$ cat config.mk
export PLATFORM = ihp-sg13g2
export DESIGN_NAME = mpu_axis_monitor
export DESIGN_NICKNAME = d
export VERILOG_FILES = /design/src/rtl/mpu_axis_monitor.sv
export SDC_FILE = /design/constraint.sdc
export NUM_CORES = 1
export LEC_CHECK = 0
export ABC_AREA = 0
export ABC_CLOCK_PERIOD_IN_PS = 3100
export BUFFER_PORTS_ARGS = -buffer_cell sg13g2_buf_2
export CAP_MARGIN = 25
export CORE_ASPECT_RATIO = 0.5
export CORE_UTILIZATION = 59
export DETAILED_ROUTE_END_ITERATION = 8
export GPL_TIMING_DRIVEN = 1
export PLACE_DENSITY = 0.87
export SYNTH_ARGS = -nofsm -noshare
export SYNTH_HDL_FRONTEND = slang
export SYNTH_SLANG_ARGS = --single-unit
$ cat constraint.sdc
create_clock -name MCLK -period 3.1 [get_ports MCLK]
set_input_delay 0.31 -clock MCLK [delete_from_list [all_inputs] [get_ports MCLK]]
set_output_delay 0.31 -clock MCLK [all_outputs]
set_load 0.005 [all_outputs]
$ cat src/rtl/mpu_axis_monitor.sv
// mpu_axis_monitor: threshold/hysteresis monitor for packed N-axis MPU6050 samples.
// Optional moving-average filter enabled by defining MPU_MON_FILTER_EN; without it
// each channel is judged on the raw captured sample.
//
//  state    | meaning
//  S_IDLE   | SAMPLE_READY high, waiting for a handshake
//  S_PROC   | one channel per cycle: filter, magnitude, hysteresis, dominance
//  S_UPDATE | publish LED/LEDSIGN/DOM_CH, pulse OUT_VALID, advance ring pointer
module mpu_axis_monitor #(
  parameter int WIDTH    = 16,
  parameter int CHANNELS = 3,
  parameter int AVG_LOG2 = 2,
  parameter int THRESH   = 4000,
  parameter int HYST     = 500,
  localparam int CH_W    = (CHANNELS > 1) ? $clog2(CHANNELS) : 1
) (
  input  logic                      MCLK,
  input  logic                      RESET,
  input  logic                      SAMPLE_VALID,
  input  logic [CHANNELS*WIDTH-1:0] SAMPLE_DATA,
  output logic                      SAMPLE_READY,
  output logic [CHANNELS-1:0]       LED,
  output logic                      LEDSIGN,
  output logic [CH_W-1:0]           DOM_CH,
  output logic                      OUT_VALID
);

  // Averages are carried at accumulator width so -2**(WIDTH-1) can be negated safely.
  localparam int ACC_W = WIDTH + AVG_LOG2;
  localparam logic [WIDTH-1:0] THR_ON  = WIDTH'(THRESH);
  localparam logic [WIDTH-1:0] THR_OFF = WIDTH'(THRESH - HYST);
  localparam logic signed [ACC_W-1:0] MAG_MAX = {{(AVG_LOG2+1){1'b0}}, {(WIDTH-1){1'b1}}};

  typedef enum logic [1:0] {S_IDLE, S_PROC, S_UPDATE} state_t;

  state_t                    state_q, state_d;
  logic                      armed_q, armed_d;
  logic [CH_W-1:0]           ch_q, ch_d;
  logic [CHANNELS*WIDTH-1:0] data_q, data_d;
  logic [CHANNELS-1:0]       shadow_q, shadow_d;
  logic [CHANNELS-1:0]       led_q, led_d;
  logic [WIDTH-1:0]          best_mag_q, best_mag_d;
  logic [CH_W-1:0]           best_ch_q, best_ch_d;
  logic                      best_sign_q, best_sign_d;
  logic [CH_W-1:0]           dom_q, dom_d;
  logic                      ledsign_q, ledsign_d;
  logic                      out_valid_q, out_valid_d;

  logic signed [WIDTH-1:0]   samp;
  logic signed [ACC_W-1:0]   avg_ext;
  logic signed [ACC_W-1:0]   mag_ext;
  logic [WIDTH-1:0]          mag;

`ifdef MPU_MON_FILTER_EN
  localparam int WIN = 2**AVG_LOG2;
  logic signed [WIDTH-1:0] ring_q [CHANNELS][WIN];
  logic signed [WIDTH-1:0] ring_d [CHANNELS][WIN];
  logic signed [ACC_W-1:0] sum_q  [CHANNELS];
  logic signed [ACC_W-1:0] sum_d  [CHANNELS];
  logic [AVG_LOG2-1:0]     wr_ptr_q, wr_ptr_d;
  logic signed [ACC_W-1:0] sum_new;
`endif

  // armed_q keeps READY low on the reset-release edge so no sample is taken there.
  assign SAMPLE_READY = armed_q && (state_q == S_IDLE);
  assign LED          = led_q;
  assign LEDSIGN      = ledsign_q;
  assign DOM_CH       = dom_q;
  assign OUT_VALID    = out_valid_q;

  // Next-state, per-channel datapath and output staging.
  always_comb begin
    state_d     = state_q;
    armed_d     = 1'b1;
    ch_d        = ch_q;
    data_d      = data_q;
    shadow_d    = shadow_q;
    led_d       = led_q;
    best_mag_d  = best_mag_q;
    best_ch_d   = best_ch_q;
    best_sign_d = best_sign_q;
    dom_d       = dom_q;
    ledsign_d   = ledsign_q;
    out_valid_d = 1'b0;

    samp = data_q[ch_q*WIDTH +: WIDTH];
`ifdef MPU_MON_FILTER_EN
    ring_d   = ring_q;
    sum_d    = sum_q;
    wr_ptr_d = wr_ptr_q;
    // Slot at wr_ptr holds the oldest sample of the window for this channel.
    sum_new  = sum_q[ch_q] + ACC_W'(samp) - ACC_W'(ring_q[ch_q][wr_ptr_q]);
    avg_ext  = sum_new >>> AVG_LOG2;
`else
    avg_ext  = ACC_W'(samp);
`endif
    mag_ext = avg_ext[ACC_W-1] ? -avg_ext : avg_ext;
    mag     = (mag_ext > MAG_MAX) ? MAG_MAX[WIDTH-1:0] : mag_ext[WIDTH-1:0];

    case (state_q)
      S_IDLE: begin
        if (SAMPLE_VALID && SAMPLE_READY) begin
          data_d  = SAMPLE_DATA;
          ch_d    = '0;
          state_d = S_PROC;
        end
      end
      S_PROC: begin
`ifdef MPU_MON_FILTER_EN
        sum_d[ch_q]            = sum_new;
        ring_d[ch_q][wr_ptr_q] = samp;
`endif
        if (mag >= THR_ON) begin
          shadow_d[ch_q] = 1'b1;
        end else if (mag < THR_OFF) begin
          shadow_d[ch_q] = 1'b0;
        end
        // Strictly greater wins, so ties stay with the lower channel index.
        if ((ch_q == '0) || (mag > best_mag_q)) begin
          best_mag_d  = mag;
          best_ch_d   = ch_q;
          best_sign_d = avg_ext[ACC_W-1];
        end
        if (ch_q == CH_W'(CHANNELS - 1)) begin
          state_d = S_UPDATE;
        end else begin
          ch_d = ch_q + 1'b1;
        end
      end
      S_UPDATE: begin
        led_d       = shadow_q;
        dom_d       = best_ch_q;
        ledsign_d   = best_sign_q;
        out_valid_d = 1'b1;
`ifdef MPU_MON_FILTER_EN
        wr_ptr_d    = wr_ptr_q + 1'b1;
`endif
        state_d     = S_IDLE;
      end
      default: state_d = S_IDLE;
    endcase
  end

  // Control and output registers.
  always_ff @(posedge MCLK or negedge RESET) begin
    if (!RESET) begin
      state_q     <= S_IDLE;
      armed_q     <= 1'b0;
      ch_q        <= '0;
      data_q      <= '0;
      shadow_q    <= '0;
      led_q       <= '0;
      best_mag_q  <= '0;
      best_ch_q   <= '0;
      best_sign_q <= 1'b0;
      dom_q       <= '0;
      ledsign_q   <= 1'b0;
      out_valid_q <= 1'b0;
    end else begin
      state_q     <= state_d;
      armed_q     <= armed_d;
      ch_q        <= ch_d;
      data_q      <= data_d;
      shadow_q    <= shadow_d;
      led_q       <= led_d;
      best_mag_q  <= best_mag_d;
      best_ch_q   <= best_ch_d;
      best_sign_q <= best_sign_d;
      dom_q       <= dom_d;
      ledsign_q   <= ledsign_d;
      out_valid_q <= out_valid_d;
    end
  end

`ifdef MPU_MON_FILTER_EN
  // Moving-average history, running sums and write pointer.
  always_ff @(posedge MCLK or negedge RESET) begin
    if (!RESET) begin
      for (int c = 0; c < CHANNELS; c++) begin
        sum_q[c] <= '0;
        for (int w = 0; w < WIN; w++) begin
          ring_q[c][w] <= '0;
        end
      end
      wr_ptr_q <= '0;
    end else begin
      ring_q   <= ring_d;
      sum_q    <= sum_d;
      wr_ptr_q <= wr_ptr_d;
    end
  end
`endif

endmodule

==> results.cfg, run 1 <==
[clock_tree]
hold_buffers = 0
cts_tree = built
cts_buffers = 17
path_clk_slew_ns = 0.03
cts_root_buf = buf_8
cts_max_level = 4
clockBufferDepth = 2
clk_latency_ns = 0.30
cts.sinks = 81

[finish]
multiInputGateArea_sq_um = 4410
layout.nets = 654
ff_latch_area_sq_um = 3970
antenna_cells = 0
area_delta_synth_final_pct = 15.0
num-fill-cells = 606
final_cell_area_sq_um = 10300
drive_gt1_share_pct = 14.4

[worst_setup_path]
slowest_stage = nor4_1
r2r_setup_slack_ns = 0.17
critical_path_class = flop to flop
reg2regPathDepth = 15
r2r_start = ch_q[1]$_DFFE_PN0P_
start_kind = flop
path_common_cell = mux2_1
endpoint_kind = flop
arrival_ns = 3.11
crit_chain = buf_1, mux2_1, a22oi_1, nand4_1, buf_4, nor4_1, mux2_1, a22oi_1, nor2b_1, a21oi_2, a221oi_1, nand3_1, nand3b_1, buf_2, mux2_1
r2r_end = best_sign_q$_DFFE_PN0P_
max_stage_delay_ns = 0.30
critPathRequiredTime_ns = 3.28
cp_max_fo = 8
worstSetupStartpoint = ch_q[1]$_DFFE_PN0P_

[die]
core.rowCount = 22
dieArea_sq_um = 25600
num_io_pins = 59
tapCellCount = 0
die_w_microns = 209
initial_utilization_pct = 62.1
core_area_sq_um = 14400
die_h_microns = 122

[yosys]
synth_seq_cells = 81
muxShareOfSynthArea_pct = 19.0
ys_types = 37
synth_cells = 506
yosys.area_share.xor_xnor_pct = 1.94
ys_seq_area_share_pct = 44.2
syn-num-nets = 557
synth_warnings = 1
ys.flop_type = dfrbpq_1
synth.cell_area_sq_um = 8980
avgSynthCellArea_sq_um = 17.7
synth_simple_gate_area_share_pct = 17.0
synth_compound_area_share_pct = 11.0
synth_comb_area_leader = multiplexers

[placed_design]
dpl_cell_area_sq_um = 9400
globalplace.congestion = 0.517
portBuffers = 58
place_hpwl_microns = 12900

[timing]
period_needed_ns = 2.93
drv_slew = 0
worstMarginPinSlew_ns = 0.343
max_freq_ghz = 0.341
fin_skew_ns = 0.00460
tns_ns = 0
relSlewSlack_pct = 86.3
fin_crit_sh_pct = 94.7
finalSetupViolCount = 0
drv_fanout = 1
final_hold_viol_count = 0
whs_ns = 0.199

[status]
violations = fanout limit
status = finished with violations

[routing]
routed_via_density = 6.84
drc = 0
vias = 4211
wl_per_cell_microns = 28.9
drt-pass1-iter-count = 4
drt_first_iter_violations = 336
ant_nets = 0
wl_microns = 17800

[global_routing]
grt_remaining_overflow = 0
first_global_vias = 4134
grt_max_degree = 17
grt_use_total_pct = 9.54
antenna_found_initial = 0
grt_pass1_wl_microns = 27600

[min_path]
holdPathEnd = data_q[19]$_DFFE_PN0P_
min_from = SAMPLE_DATA[19]
hold_path.class = input pin to flop
worstHoldPathCells = 2

[flow_run]
max_cap_violations = 0
==> registers in the layout, summed over array words and instances (netlist names) <==
register and flops:
best_sign_q 1, best_mag_q 15, OUT_VALID 1, data_q 48, ch_q 2, LEDSIGN 1
LED 3, state_q 2, DOM_CH 2, armed_q 1, best_ch_q 2, shadow_q 3
==> cell type report <==
class / count / area share, %
Sequential cell: 81 / 38.4
Multi-Input combinational cell: 362 / 42.8
Clock buffer: 17 / 7.26
Tie cell: 1 / 0.0703
Clock inverter: 15 / 0.791
Timing Repair Buffer: 119 / 9.53
Inverter: 21 / 1.13
==> synthesized netlist by cell type, types with 4 or more instances <==
cell type  number  area (sq um)
or4_1           7           102
inv_1          20           109
nand2b_1        6          54.4
nor2b_1        14           127
nor4_1          4          43.5
dfrbpq_1       81          3970
and3_1          4          50.8
and2_1         10          90.7
a221oi_1        7           102
mux2_1         94          1710
nand3_1         9          81.6
a21o_1         14           178
xnor2_1        11           160
nand3b_1        5          63.5
or2_1           7          63.5
nor2_1         29           210
nand4_1        10           109
nand2_1        34           247
buf_2          14           127
buf_4           5          72.6
buf_1          17           123
o21ai_1        32           290
a22oi_1        25           271
nor3_1         10          90.7
a21oi_1        15           136
and4_1          6          87.1
==> cell usage in the layout, fill, tap and decap left out, types with 2 or more instances in the layout <==
cell      instances
nand3b_1          5
nor2_1           29
dfrbpq_1         81
buf_16           16
o21ai_1          32
nand3_1           9
nor4_1            3
mux2_1           94
buf_1            56
a22oi_1          25
or2_1             7
xnor2_1          11
inv_1            35
a221oi_1          7
a21o_1           14
buf_2            62
nor2b_1          13
and2_1           10
nor3_1           10
and4_1            6
a21oi_1          15
or3_1             2
nor4_2            3
nand2_1          34
nand2b_1          6
nand4_1          10
and3_1            4
or4_1             7
==> worst max-delay path by stage <==
stage / slack (ns) / depth (start not counted) / to
2_1_floorplan: 0.66 / 18 / best_mag_q[11]$_DFFE_PN0P_
3_3_place_gp: 0.21 / 17 / best_mag_q[11]$_DFFE_PN0P_
3_5_place_dp: 0.14 / 17 / best_sign_q$_DFFE_PN0P_
4_1_cts: 0.07 / 14 / best_mag_q[13]$_DFFE_PN0P_
5_1_grt: -0.03 / 17 / best_sign_q$_DFFE_PN0P_
6_report: 0.17 / 15 / best_sign_q$_DFFE_PN0P_
==> repair_timing <==
item,in CTS,in global routing
endpoints found under the setup margin,0,16
setup buffers,0,9
gates resized for setup,0,5
==> cells by family after synthesis <==
kind of cell           count (synthesis)
other                                  1
buffers and inverters                 62
AO/OA/AOI/OAI                         94
multiplexers                          94
flip-flops                            81
AND/OR/NAND/NOR                      162
XOR/XNOR                              12
==> worst max-delay path, delay by kind of cell (launching register included) <==
family                 cells  cell delay (ns)
and+or+nand+nor            5             0.91
AOI/OAI and AO/OA          4             0.57
DFF                        1             0.23
muxes                      3             0.63
buffers and inverters      3             0.48
==> per-stage QoR <==
| step | std cells | util (%) | worst slack [ns] |
|---|---|---|---|
| 6_report | 616 | 71.4 | 0.165 |
| 5_1_grt | 616 | 71.4 | -0.0257 |
| 4_1_cts | 607 | 70.8 | 0.0710 |
| 3_5_place_dp | 575 | 65.0 | 0.141 |
| 3_3_place_gp | 575 | 65.0 | 0.215 |
| 2_1_floorplan | 506 | - | 0.656 |
==> per-layer routing <==
metal   wire length, microns  vias up  global-route usage (%)
Metal2                  8550     1916                    24.2
Metal5                     3        -                       0
Metal4                  1050        2                       0
Metal3                  8180      214                    15.3
Metal1                     -     2079                       -
Power of run 1 is left out: the tool's default activity adds up to more than one toggle a clock period on the data nets, which glitch-free logic cannot reach.
==> inputs of run 2 (changes only) <==
--- a/config.mk
+++ b/config.mk
@@ -10,10 +10,10 @@
 export BUFFER_PORTS_ARGS = -buffer_cell sg13g2_buf_2
 export CAP_MARGIN = 25
 export CORE_ASPECT_RATIO = 0.5
-export CORE_UTILIZATION = 59
+export CORE_UTILIZATION = 55
 export DETAILED_ROUTE_END_ITERATION = 8
 export GPL_TIMING_DRIVEN = 1
-export PLACE_DENSITY = 0.87
+export PLACE_DENSITY = 0.82
 export SYNTH_ARGS = -nofsm -noshare
 export SYNTH_HDL_FRONTEND = slang
 export SYNTH_SLANG_ARGS = --single-unit
==> results.cfg, run 2 (same netlist as run 1, synthesis figures left out) <==
[min_path]
hold_path.class = input pin to flop

[die]
core.rowCount = 23
initial_utilization_pct = 57.4
die_h_microns = 125
die_w_microns = 216
core_area_sq_um = 15600
num_io_pins = 59
tapCellCount = 0
dieArea_sq_um = 27000

[routing]
metal3_length_microns = 8010
wl_microns = 16800
wl_per_cell_microns = 27.1
routed-wl-metal4_microns = 444
drc = 0
drt-pass1-iter-count = 4
vias = 4002
routed_via_density = 6.47
ant_nets = 0
top_layer = Metal5
drt_first_iter_violations = 224
metal2_length_microns = 8250

[clock_tree]
clockBufferDepth = 2
clk_latency_ns = 0.31
cts_max_level = 4
cts.sinks = 81
cts_root_buf = buf_8
path_clk_slew_ns = 0.03
cts_tree = built
cts_buffers = 17

[timing]
finalSetupViolCount = 0
setup_slack_ns = 0.252
fin_skew_ns = 0.0192
drv_fanout = 1
max_freq_ghz = 0.351
final_hold_viol_count = 0
tns_ns = 0
period_needed_ns = 2.85
relSlewSlack_pct = 89.3
whs_ns = 0.193
fin_crit_sh_pct = 91.9
drv_slew = 0
worstMarginPinSlew_ns = 0.268
rsz0062_at_grt = no

[finish]
area_delta_synth_final_pct = 15.2
largest_reg_flops = 48
layout.nets = 657
reg_top3 = data_q: 48 flops, best_mag_q: 15 flops
top_register = data_q
final_cell_area_sq_um = 10300
antenna_cells = 0
drive_gt1_share_pct = 14.7
layout.cells.most_common = mux2_1
mostFrequentLayoutCells = mux2_1 (94), dfrbpq_1 (81), buf_2 (65)

[placed_design]
globalplace.congestion = 0.517
place_ws_ns = 0.0741
portBuffers = 58
place_hpwl_microns = 12900
dpl_cell_area_sq_um = 9420

[flow_run]
max_cap_violations = 0

[global_routing]
grt_max_degree = 17
antenna_found_initial = 0
grt_use_total_pct = 8.71
grt_pass1_wl_microns = 27200
grt_remaining_overflow = 0
first_global_vias = 4315

[worst_setup_path]
crit_chain = nor2b_1, buf_1, a22oi_1, nand4_1, buf_1, o21ai_1, nand4_1, a22oi_1, nor2b_1, a21o_1, or4_1, nand2_1, nand3b_1, buf_2, mux2_1
critical_path_class = flop to flop
arrival_ns = 3.02
slowest_stage = nand4_1
max_stage_delay_ns = 0.27
critPathRequiredTime_ns = 3.27
endpoint_kind = flop
path_buf_inv = 3
cp_max_fo = 8
start_kind = flop
cpLargestDelayFamily = simple AND/OR/NAND/NOR gates

[status]
violations = fanout limit
status = finished with violations
[run 2: cell count changes in the layout (fill, tap and decap cells not counted)]
cell / previous run / this run
nor2b_2: 1 / 0
buf_2: 62 / 65
nor2b_1: 13 / 14
[run 2: repair_timing]
item	4_1_cts	5_1_grt
setup buffers	0	9
gates resized for setup	0	5
endpoints found under the setup margin	0	16
hold buffers	0	0
[run 2: final timing paths]
| kind | slack, ns | cells past startpoint | endpoint | start |
|---|---|---|---|---|
| hold reg to reg | 0.28 | 2 | LED[0]$_DFFE_PN0P_ | LED[0]$_DFFE_PN0P_ |
| hold / removal | 0.19 | 2 | data_q[12]$_DFFE_PN0P_ | SAMPLE_DATA[12] |
| min in group asynchronous | 0.23 | 1 | data_q[5]$_DFFE_PN0P_ | RESET |
| setup reg to reg | 0.25 | 15 | best_mag_q[4]$_DFFE_PN0P_ | ch_q[0]$_DFFE_PN0P_ |
| max in group asynchronous | 2.11 | 4 | state_q[1]$_DFFE_PN0P_ | RESET |
| setup / recovery | 0.25 | 15 | best_mag_q[4]$_DFFE_PN0P_ | ch_q[0]$_DFFE_PN0P_ |
[run 2: per-layer routing]
layer	GRT usage, %	vias up
Metal5	0	-
Metal4	0	6
Metal3	15.4	93
Metal2	19.8	1822
Metal1	-	2081
[run 2: worst register-to-register path: stages, from the launching register on]
cell and delay [ns]:
dfrbpq_1 0.26, nor2b_1 0.15, buf_1 0.15, a22oi_1 0.19
nand4_1 0.21, buf_1 0.19, o21ai_1 0.15, nand4_1 0.27
a22oi_1 0.19, nor2b_1 0.09, a21o_1 0.12, or4_1 0.21
nand2_1 0.06, nand3b_1 0.15, buf_2 0.17, mux2_1 0.15
[run 2: final cells by class]
cell class | instances | area [sq um]
Timing Repair Buffer | 122 | 1010
Multi-Input combinational cell | 362 | 4410
Fill cell | 740 | 5310
Clock inverter | 15 | 81.6
Clock buffer | 17 | 749
Tie cell | 1 | 7.26
Inverter | 21 | 116
Sequential cell | 81 | 3970
[run 2: metrics by stage]
step	utilization, %	std cells
after global routing	66.1	619
final	66.1	619
after CTS	65.5	610
after floorplan	-	506
after global placement	60.2	578
after detailed placement	60.2	578
Power of run 2 is left out for the same reason.
==> inputs of run 3 (changes only) <==
--- a/config.mk
+++ b/config.mk
@@ -5,7 +5,7 @@
 export SDC_FILE = /design/constraint.sdc
 export NUM_CORES = 1
 export LEC_CHECK = 0
-export ABC_AREA = 0
+export ABC_AREA = 1
 export ABC_CLOCK_PERIOD_IN_PS = 3100
 export BUFFER_PORTS_ARGS = -buffer_cell sg13g2_buf_2
 export CAP_MARGIN = 25
@@ -13,7 +13,7 @@
 export CORE_UTILIZATION = 55
 export DETAILED_ROUTE_END_ITERATION = 8
 export GPL_TIMING_DRIVEN = 1
-export PLACE_DENSITY = 0.82
+export PLACE_DENSITY = 0.83
 export SYNTH_ARGS = -nofsm -noshare
 export SYNTH_HDL_FRONTEND = slang
 export SYNTH_SLANG_ARGS = --single-unit
==> results.cfg, run 3 <==
[die]
core_area_sq_um = 14200
tapCellCount = 0
dieArea_sq_um = 25000
initial_utilization_pct = 57.0
die_h_microns = 121
die_w_microns = 207
core.rowCount = 22
num_io_pins = 59

[status]
violations = fanout limit
status = finished with violations

[clock_tree]
cts_tree = built
cts_buffers = 17
cts_root_buf = buf_8
cts_max_level = 4
hold_buffers = 0
cts.sinks = 81
clk_latency_ns = 0.29
path_clk_slew_ns = 0.03
clockBufferDepth = 2

[min_path]
hold_path.class = input pin to flop

[finish]
top_register = data_q
layout.cells.most_common = nand2_1
area_delta_synth_final_pct = 15.8
largest_reg_flops = 48
num-fill-cells = 671
reg_top3 = data_q: 48 flops, best_mag_q: 15 flops
drive_gt1_share_pct = 24.0
mostFrequentLayoutCells = nand2_1 (83), dfrbpq_1 (79), buf_2 (64)
antenna_cells = 0
layout.nets = 617

[timing]
fin_crit_sh_pct = 91.2
finalSetupViolCount = 0
period_needed_ns = 2.83
drv_slew = 0
drv_fanout = 1
max_freq_ghz = 0.354
final_hold_viol_count = 0
fin_skew_ns = 0.00267
worstMarginPinSlew_ns = 0.268
tns_ns = 0
whs_ns = 0.208
relSlewSlack_pct = 89.3

[routing]
wl_per_cell_microns = 24.6
vias = 3384
metal3_length_microns = 6560
wl_microns = 14200
ant_nets = 0
drt_first_iter_violations = 283
metal2_length_microns = 7230
drc = 0
routed_via_density = 5.84
drt-pass1-iter-count = 4
routed-wl-metal4_microns = 428

[global_routing]
grt_use_total_pct = 7.99
grt_remaining_overflow = 0
first_global_vias = 3463
antenna_found_initial = 0
grt_max_degree = 17
grt_pass1_wl_microns = 22500

[yosys]
syn-num-nets = 523
yosysTopAreaCell = dfrbpq_1
ys_types = 31
synth_common_cells = nand2_1 (83), dfrbpq_1 (81), mux2_1 (49), nand2_2 (36), nand3_1 (36)
yosysTopAreaCellShare_pct = 49.0
synth_seq_cells = 81
synth_area_leaders = dfrbpq_1 (49%), mux2_1 (11%), nand2_1 (7.4%)
synth_warnings = 1
avgSynthCellArea_sq_um = 17.2
synth_most_common_cell = nand2_1
ys.flop_type = dfrbpq_1
synth.cell_area_sq_um = 8100
synth_cells = 472
ys_seq_area_share_pct = 49.0

[worst_setup_path]
arrival_ns = 3.00
critical_path_class = flop to flop
critPathRequiredTime_ns = 3.27
cp_max_fo = 8
start_kind = flop
endpoint_kind = flop

[flow_run]
max_cap_violations = 0

[placed_design]
place_hpwl_microns = 10900
globalplace.congestion = 0.489
portBuffers = 58
## run 3: layout make-up
type	count	area (sq um)	area share, %
sequential	81	3970	42.3
multi-input combinational	336	3550	37.8
timing repair buffer	98	827	8.82
clock buffer	17	749	7.99
inverter	31	192	2.05
clock inverter	15	81.6	0.871
tie	1	7.26	0.0774
## run 3: final timing paths
kind                                           from                        end  slack (ns)  cells past startpoint
hold / removal                      SAMPLE_DATA[42]     data_q[42]$_DFFE_PN0P_        0.21                      2
setup / recovery                ch_q[1]$_DFFE_PN0P_  best_mag_q[9]$_DFFE_PN0P_        0.27                     22
min in group asynchronous                     RESET    shadow_q[0]$_DFFE_PN0P_        0.27                      1
max in group asynchronous                     RESET     data_q[40]$_DFFE_PN0P_        2.28                      3
setup reg to reg                ch_q[1]$_DFFE_PN0P_  best_mag_q[9]$_DFFE_PN0P_        0.27                     22
hold reg to reg            best_ch_q[0]$_DFFE_PN0P_   best_ch_q[0]$_DFFE_PN0P_        0.29                      2
## run 3: metal layers
metal / up-vias / global-route usage, % / part of all wire [%]
Metal1: 1803 / - / -
Metal2: 1501 / 19.8 / 51
Metal3: 80 / 13.0 / 46
Metal4: 0 / 0 / 3.0
Metal5: - / 0 / 0
## run 3: worst max-delay path, stage by stage (launching register included)
cell and delay [ns]:
dfrbpq_2 0.25, inv_8 0.04, nand2_2 0.09, nor2b_1 0.07, nor3_2 0.17, nand4_1 0.15
buf_2 0.11, nor3_2 0.08, nand4_1 0.15, nor3_2 0.11, nand3_1 0.20, buf_2 0.16
buf_1 0.12, nand3_1 0.07, nor2b_1 0.11, nand4_1 0.13, nand3b_1 0.14, nand2_2 0.06
nand2_2 0.11, nand2_2 0.11, buf_2 0.17, nand2_2 0.07, nand2_2 0.03
## run 3: kinds of logic (layout without fill, tap and decap cells)
group	after synthesis	after routing	share of synthesized area, %
XOR/XNOR	11	11	1.97
other	1	1	0.0896
multiplexers	49	49	11.0
flip-flops	81	81	49.0
AO/OA/AOI/OAI	34	34	4.19
buffers and inverters	54	161	7.06
AND/OR/NAND/NOR	242	242	26.7
## run 3: repair_timing
action,in CTS,in global routing
setup endpoints to repair,0,20
setup buffers,0,5
resized for setup,0,3
## run 3: through the flow
stage / setup slack [ns] / area (sq um) / utilization (%) / cells
after floorplan: 0.697 / 8100 / - / 472
after global placement: 0.203 / 8500 / 59.8 / 542
after detailed placement: 0.0656 / 8500 / 59.8 / 542
after CTS: 0.0331 / 9330 / 65.7 / 574
after global routing: -0.0314 / 9380 / 66.0 / 579
final: 0.274 / 9380 / 66.0 / 579
Power of run 3 is left out for the same reason.
